## src/rtl/alu_cu_pkg.sv

```systemverilog
// Shared opcode constants, instruction field positions and FSM state type
// for the ALU control unit.
package alu_cu_pkg;

   localparam logic [5:0] OP_NOP    = 6'b000000;
   localparam logic [5:0] OP_LI     = 6'b000001;
   localparam logic [5:0] OP_ADD    = 6'b010000;
   localparam logic [5:0] OP_SUB    = 6'b010001;
   localparam logic [5:0] OP_EQ     = 6'b100000;

   // Top two opcode bits select the class; 00 is reserved for internal ops
   localparam logic [5:0] CLS_MASK  = 6'b110000;
   localparam logic [5:0] CLS_ARITH = 6'b010000;

   localparam int OPC_LSB = 26;
   localparam int RD_LSB  = 23;
   localparam int RS1_LSB = 20;
   localparam int RS2_LSB = 17;
   localparam int UC_BIT  = 16;
   localparam int IMM_LSB = 0;

   typedef enum logic [1:0] {
      S_IDLE,
      S_EXEC,
      S_RESP
   } state_t;

   function automatic logic is_alu_op(input logic [5:0] op);
      return (op & CLS_MASK) != 6'b000000;
   endfunction

   function automatic logic is_arith_op(input logic [5:0] op);
      return (op & CLS_MASK) == CLS_ARITH;
   endfunction

endpackage

```

## src/rtl/alu_cu_regfile.sv

```systemverilog
// Register file: two combinational read ports, one synchronous write port,
// entry 0 hardwired to zero.
module alu_cu_regfile #(
   parameter int DATA_W = 32,
   parameter int NREGS  = 8
) (
   input  logic              clk,
   input  logic              rst,
   input  logic [2:0]        raddr1,
   input  logic [2:0]        raddr2,
   output logic [DATA_W-1:0] rdata1,
   output logic [DATA_W-1:0] rdata2,
   input  logic              we,
   input  logic [2:0]        waddr,
   input  logic [DATA_W-1:0] wdata
);

   logic [NREGS-1:1][DATA_W-1:0] regs;

   function automatic logic [DATA_W-1:0] rd_port(input logic [2:0] addr);
      if (addr == 3'd0 || 32'(addr) >= NREGS)
         return '0;
      return regs[addr];
   endfunction

   assign rdata1 = rd_port(raddr1);
   assign rdata2 = rd_port(raddr2);

   always_ff @(posedge clk or posedge rst) begin
      if (rst) begin
         regs <= '0;
      end else if (we && waddr != 3'd0 && 32'(waddr) < NREGS) begin
         regs[waddr] <= wdata;
      end
   end

endmodule

```

## src/rtl/alu_ctrl_unit.sv

```systemverilog
// Sequences one host instruction at a time through an external combinational ALU.
// Optional carry chain into alu_cin / flag c: define ALU_CU_CARRY_CHAIN_EN.
module alu_ctrl_unit
   import alu_cu_pkg::*;
#(
   parameter int DATA_W = 32,
   parameter int NREGS  = 8
) (
   input  logic              clk,
   input  logic              rst,
   input  logic              in_valid,
   output logic              in_ready,
   input  logic [31:0]       in_instr,
   output logic              out_valid,
   input  logic              out_ready,
   output logic [DATA_W-1:0] out_result,
   output logic [2:0]        out_flags,
   output logic              out_err,
   output logic [5:0]        alu_opcode,
   output logic [DATA_W-1:0] alu_a,
   output logic [DATA_W-1:0] alu_b,
   output logic              alu_cin,
   input  logic [DATA_W-1:0] alu_ans,
   input  logic              alu_ans_opt,
   input  logic              alu_z,
   input  logic              alu_n
);

   state_t            state, state_nxt;
   logic [5:0]        op_in, op_q;
   logic [2:0]        rs1_in, rs2_in, rd_q;
   logic [15:0]       imm_q;
   logic [DATA_W-1:0] rs1_data, rs2_data, res_val;
   logic              accept, in_exec;
   logic              wr_en, err_val, z_val, n_val;
   logic              z_q, n_q, c_bit;

   assign op_in   = in_instr[OPC_LSB +: 6];
   assign rs1_in  = in_instr[RS1_LSB +: 3];
   assign rs2_in  = in_instr[RS2_LSB +: 3];
   assign accept  = in_valid & in_ready;
   assign in_exec = (state == S_EXEC);

   alu_cu_regfile #(
      .DATA_W(DATA_W),
      .NREGS (NREGS)
   ) u_regfile (
      .clk   (clk),
      .rst   (rst),
      .raddr1(rs1_in),
      .raddr2(rs2_in),
      .rdata1(rs1_data),
      .rdata2(rs2_data),
      .we    (in_exec & wr_en),
      .waddr (rd_q),
      .wdata (res_val)
   );

   always_ff @(posedge clk or posedge rst) begin
      if (rst) state <= S_IDLE;
      else     state <= state_nxt;
   end

   always_comb begin
      state_nxt = state;
      case (state)
         S_IDLE:  if (in_valid)  state_nxt = S_EXEC;
         S_EXEC:                 state_nxt = S_RESP;
         S_RESP:  if (out_ready) state_nxt = S_IDLE;
         default:                state_nxt = S_IDLE;
      endcase
   end

   always_comb begin
      in_ready  = (state == S_IDLE) & ~rst;
      out_valid = (state == S_RESP);
   end

   // Operands are sampled at accept, so rs==rd always sees the pre-write value
   always_ff @(posedge clk or posedge rst) begin
      if (rst) begin
         op_q       <= '0;
         rd_q       <= '0;
         imm_q      <= '0;
         alu_opcode <= '0;
         alu_a      <= '0;
         alu_b      <= '0;
      end else if (accept) begin
         op_q  <= op_in;
         rd_q  <= in_instr[RD_LSB +: 3];
         imm_q <= in_instr[IMM_LSB +: 16];
         if (is_alu_op(op_in)) begin
            alu_opcode <= op_in;
            alu_a      <= rs1_data;
            alu_b      <= rs2_data;
         end
      end
   end

   always_comb begin
      res_val = '0;
      wr_en   = 1'b0;
      err_val = 1'b0;
      z_val   = z_q;
      n_val   = n_q;
      if (is_alu_op(op_q)) begin
         res_val = alu_ans;
         wr_en   = 1'b1;
         z_val   = alu_z;
         n_val   = alu_n;
      end else if (op_q == OP_LI) begin
         res_val = DATA_W'(imm_q);
         wr_en   = 1'b1;
         z_val   = (imm_q == 16'd0);
         n_val   = res_val[DATA_W-1];
      end else if (op_q != OP_NOP) begin
         err_val = 1'b1;
      end
   end

   always_ff @(posedge clk or posedge rst) begin
      if (rst) begin
         out_result <= '0;
         out_err    <= 1'b0;
         z_q        <= 1'b0;
         n_q        <= 1'b0;
      end else if (in_exec) begin
         out_result <= res_val;
         out_err    <= err_val;
         z_q        <= z_val;
         n_q        <= n_val;
      end
   end

`ifdef ALU_CU_CARRY_CHAIN_EN
   logic c_q;

   always_ff @(posedge clk or posedge rst) begin
      if (rst) begin
         c_q     <= 1'b0;
         alu_cin <= 1'b0;
      end else begin
         if (accept && is_alu_op(op_in))
            alu_cin <= in_instr[UC_BIT] & c_q;
         if (in_exec && is_arith_op(op_q))
            c_q <= alu_ans_opt;
      end
   end

   assign c_bit = c_q;
`else
   logic unused_carry;

   assign alu_cin      = 1'b0;
   assign c_bit        = 1'b0;
   assign unused_carry = ^{alu_ans_opt, in_instr[UC_BIT]};
`endif

   assign out_flags = {c_bit, z_q, n_q};

endmodule

```

## config.mk

```make
export PLATFORM = asap7
export DESIGN_NAME = alu_ctrl_unit
export DESIGN_NICKNAME = d
export VERILOG_FILES = /design/src/rtl/alu_cu_pkg.sv /design/src/rtl/alu_cu_regfile.sv /design/src/rtl/alu_ctrl_unit.sv
export SDC_FILE = /design/constraint.sdc
export NUM_CORES = 1
export LEC_CHECK = 0
export ABC_AREA = 0
export BUFFER_PORTS_ARGS = -buffer_cell BUFx2_ASAP7_75t_R
export CAP_MARGIN = 10
export CORE_ASPECT_RATIO = 2
export CORE_UTILIZATION = 62
export CORNER = WC
export CTS_BUF_LIST = BUFx8_ASAP7_75t_R
export CTS_CLUSTER_DIAMETER = 50
export DETAILED_ROUTE_END_ITERATION = 8
export PLACE_DENSITY = 0.84
export SLEW_MARGIN = 20
export SYNTH_ARGS = -nofsm -noshare
export SYNTH_HDL_FRONTEND = slang
export SYNTH_SLANG_ARGS = --single-unit
```

## constraint.sdc

```tcl
# times in ps, capacitances in fF
create_clock -name clk -period 2400 [get_ports clk]
set_input_delay 120 -clock clk [delete_from_list [all_inputs] [get_ports clk]]
set_output_delay 120 -clock clk [all_outputs]
set_load 2 [all_outputs]
```

; ---- Word-level counts from Yosys, hierarchy flattened
; Cells that the tools add are included.
[totals]
input_bits = 71
latchBits = 0
n_memories = 0
output_inout_bits = 109
rom_bits = 0
ramBits = 0
reg_bits = 356
wordCells = 72
[classes]
div_mod_pow = 0
mul = 0
eq_ne = 5
n_shift = 0
magnitude_cmp = 4
bitwise_logic = 4
reduce_logical = 14
n_addsub = 0
mux = 27
[op_table]
columns = cell, n
row1 = 32-bit two-way mux, 8
row2 = 224-bit bitwise mux, 1
row3 = 32-bit binary-select mux with 3-bit select, 2
row4 = 32-bit demux with 3-bit select, 1
row5 = 6-bit nonzero test, 3
row6 = 16-bit zero test, 1
row7 = 16-bit two-way mux, 1
row8 = "3-bit by 4-bit < comparator with 1-bit output, second input constant", 3
row9 = 1-bit two-way mux, 11
row10 = "6-bit by 1-bit equality test with 1-bit output, second input constant", 1
row11 = 3-bit zero test, 2
row12 = 2-bit case mux with 3 select lines, 1
row13 = 2-bit AND reduction, 3
row14 = 2-bit two-way mux, 2
row15 = 1-bit AND, 3
row16 = "3-bit by 1-bit greater-or-equal comparator with 1-bit output, second input constant", 1
row17 = 3-bit nonzero test, 1
row18 = "2-bit by 1-bit equality test with 1-bit output, second input constant", 1
row19 = "2-bit equality test, second input constant", 1
row20 = 1-bit logical AND, 2
row21 = 2-bit zero test, 1
row22 = "2-bit by 1-bit != test with 1-bit output, second input constant", 1
row23 = "2-bit != test, second input constant", 1
row24 = 2-bit nonzero test, 1
row25 = 1-bit NOT, 1

; ---- Longest topological paths before layout
[depth]
depth_word = 5
mapped_depth = 7
ltp_nobuf = 4

; ---- Cells and area by module
; From an unflattened synthesis, not the netlist that was laid out.
[hier_totals]
cells_unflattened = 2218
hier_area_um2 = 311.268
[by_module_without_submodules]
columns = module, cells_per_inst, seq_area_each_um2, n_inst, area_each_um2
row1 = alu_cu_regfile, 1606, 84.914, 1, 222.053
row2 = alu_ctrl_unit, 612, 50.039, 1, 89.215

; ---- Least setup slack after synthesis
; OpenSTA, ideal clock, no wires.
[synth_timing]
kind = input -> register
start = input port rst
end = register rd_q[0]
path_stages = 4
t_required_ps = 2365.8
setup_time_ps = 34.2
path_buffers = 1
arrival_time_ps = 2216.5
setup_slack_ps = 149.3
path_cell_list = INVx1 AND4x1 BUFx2 OA21x2
[synth_between]
elab_chain_len = 3
[synth_rtl]
columns = item, line_no
row1 = from (decl), alu_ctrl_unit.sv:10  ; input logic rst,
row2 = 1-bit NOT, alu_ctrl_unit.sv:75  ; in_ready = (state == S_IDLE) & ~rst;
row3 = 1-bit AND, alu_ctrl_unit.sv:75
row4 = 1-bit AND, alu_ctrl_unit.sv:41  ; assign accept = in_valid & in_ready;
row5 = to (signal assigned), alu_ctrl_unit.sv:90  ; rd_q <= in_instr[RD_LSB +: 3];
row6 = to (decl), alu_ctrl_unit.sv:31  ; logic [2:0] rs1_in, rs2_in, rd_q;
; Every way passes these cells.
; A chain may end at the register's enable or synchronous reset.

; ---- Final worst setup path
[layout_timing]
start = register op_q[4]
end = register u_regfile.regs[73] (netlist bit)
[layout_between]
elab_chain_len = 5
word_cells_on_any_way = 9
classes_between = 1 x eq/ne / 5 x mux / 1 x bitwise / 2 x reduce/logical
[layout_rtl]
columns = item, line_no
row1 = from (decl), alu_ctrl_unit.sv:30  ; logic [5:0] op_in, op_q;
row2 = from (signal assigned), alu_ctrl_unit.sv:89  ; op_q <= op_in;
row3 = 6-bit by 1-bit equality test with 1-bit output, alu_ctrl_unit.sv:111  ; end else if (op_q == OP_LI) begin
row4 = 1-bit two-way mux, alu_ctrl_unit.sv:111
row5 = 1-bit two-way mux, alu_ctrl_unit.sv:106  ; if (is_alu_op(op_q)) begin
row6 = 1-bit AND, alu_ctrl_unit.sv:54  ; .we (in_exec & wr_en),
row7 = 1-bit logical AND, alu_cu_regfile.sv:32  ; end else if (we && waddr != 3'd0 && 32'(waddr) < NREGS) begin
row8 = "to (signal, indexed assignment)", alu_cu_regfile.sv:33  ; regs[waddr] <= wdata;
row9 = to (decl), alu_cu_regfile.sv:18  ; logic [NREGS-1:1][DATA_W-1:0] regs;
; Parallel ways exist; a longest one is shown, timed or not.

==> reports/metrics.cfg <==
[place]
dp_hpwl_mm = 4.92
place_congestion = 0.614
dp.cells = 2823
port_buffers = 175

[drt]
wl_per_cell_microns = 2.70
dr.pass1.iters = 5
vias_per_cell = 7.94
postRouteWirelength_mm = 7.84
drc = 0
antenna_left = 0
vias = 23081
drt_iter0_drc = 576

[floorplan]
die-area_sq_um = 586
die_x_microns = 17.6
die_h_microns = 33.2
floorplan.initialDensity_pct = 62.6
core_area_sq_um = 483
rows = 115
io_pins = 180

[job]
maxCapViolations = 0

[layout]
nets = 2726
fill_cells = 2416
fin_util_pct = 70.5
layout_common_cells = DFFASRHQNx1 (356), TIEHIx1 (356), INVx1 (316)
final_cells = 2907
regArea_sq_um = 135
multi_input_area_sq_um = 139
drive_gt1_share_pct = 30.4
syn2layout_area_growth_pct = 12.5
diodes = 0

[logic_synthesis]
avgSynthCellArea_sq_um = 0.137
synth_area_leader_cell = DFFASRHQNx1
synth_cell_types = 30
synth_top_area_share_pct = 44.6
synth.yosys.seq_area_share_pct = 44.6
synth_warnings = 1
post_synth_inst_count = 2216
syn_area_sq_um = 303
synth_seq_cells = 356
synthTopCellsByArea = DFFASRHQNx1 (45%), OA211x2 (7.4%), NAND2x1 (6.4%)

[setup_path]
cpMostUsedCell = BUFx2
slowest_stage = BUFx2
critPathCaptureType = register
critical_path_class = register to register
cp_data_arrival_time_ps = 918
path_cells = NAND2x2 > AO21x2 > BUFx2 > NAND2x1 > BUFx2 > OA21x2
critPathMaxStageDelay_ps = 153
worst-r2r-setup-slack_ps = 1569
path_max_fanout = 36
worstPathRequired_ps = 2488
startpoint_type = register

[global_route]
grt_max_degree = 118
grt-ovfl-total = 0
grt_usage_pct = 16.0
grt_pass1_vias = 21146
grt_first_pass_wirelength_mm = 11.7

[run_status]
status = finished, final reports clean

[clock_tree]
cts_max_path_buffers = 3
h-tree-depth = 2
post_cts_resized = 0
clk_pin_slew_ps = 23
clkLatencyLatePin_ps = 121
hold_buffers = 0
cts_tree = built
cts_buffers = 40
cts_root_buffer = BUFx8
cts.repair_timing.setup_buffer_count = 0
numClockSinks = 356

[timing]
slew_violations = 0
rsz0062_at_grt = false
fin_setup_tns_ps = 0
setup_viol = 0
max_slew_margin_pct = 21.2
hold_viol = 0
max_freq_mhz = 1200
min_period_ps = 831
finClkSkew_ps = 7.76
tightest_slew_ps = 252
post-route-period-util_pct = 34.6

[power]
power_density_nw_per_um2 = 2060
p_leak_nw = 3040
max-vdd-ir-drop_v = 0.000960

[min_path]
hold_class = input pin to register

cell type report:
| cell class | instances | share of cell area, % |
|---|---|---|
| sequential | 356 | 39.7 |
| tie | 358 | 4.60 |
| inverter | 311 | 4.04 |
| clock buffer | 48 | 2.47 |
| clock inverter | 16 | 0.227 |
| tap | 230 | 1.97 |
| timing repair buffer | 235 | 6.21 |
| multi-input combinational | 1353 | 40.8 |
critical path, delay by kind of cell (launching register included):
family | cells | cell delay, ps
AND/OR/NAND/NOR | 2 | 218
flip-flops | 1 | 109
AO/OA/AOI/OAI | 2 | 175
buffers and inverters | 2 | 269
where the power goes:
part / internal [W] / leakage (nW) / switching [W]
Sequential: 0.000238 / 860 / 0.0000399
Clock: 0.0000539 / 166 / 0.0000477
Combinational: 0.000161 / 2020 / 0.000156
kinds of logic (layout without fill, tap and decap cells):
logic type / count (synthesis) / in the layout / synth area share [%]
flops: 356 / 356 / 44.6
other cells: 2 / 358 / 0.0289
simple gates: 657 / 657 / 19.3
buf+inv: 505 / 610 / 9.46
compound gates: 696 / 696 / 26.6
per-stage QoR:
step	area [sq um]	total power (W)	worst slack, ps	hold slack (ps)
finish	340	0.000700	1569	26.6
global route	340	0.000721	1561	19.4
CTS	336	0.000694	1589	22.0
detailed placement	327	0.000594	1594	83.3
global placement	326	0.000585	1593	82.3
floorplan	318	0.000543	149	79.1
worst paths after layout:
check / from / to / cells past startpoint
min reg2reg: out_err / out_err / 1
min in group asynchronous: rst / alu_opcode[4] / 2
max reg2reg: op_q[4] / u_regfile.regs[73] / 6
min: in_valid / state[0] / 2
max: op_q[4] / u_regfile.regs[73] / 6
max in group asynchronous: rst / u_regfile.regs[52] / 4
sequential cells by signal (all words and copies together), names as in the netlist, 2 cells and up:
signal,count
alu_a,32
alu_b,32
alu_opcode,6
imm_q,16
op_q,6
out_result,32
rd_q,3
state,2
u_regfile.regs,224
cell usage after synthesis (all sizes together):
cell         n
DFFASRHQN  356
INV        311
NAND2      224
AO21       213
BUF        194
OA211      192
AND3       179
OA21       158
OR3        130
AND2        66
AO31        64
AOI21       50
OR2         24
NOR2        21
AO22        16
AND5         7
AND4         5
AO32         2
OAI21        1
OR4          1
TIEHI        1
TIELO        1
routing by layer:
layer	wire length [microns]	part of all wire (%)	track usage [%]
M5	453	5.8	6.21
M7	0	0	0
M3	4300	55	36.3
M6	0	0	0
M4	1100	14	2.92
M2	1990	25	32.0
(Power assumes the default switching activity.)
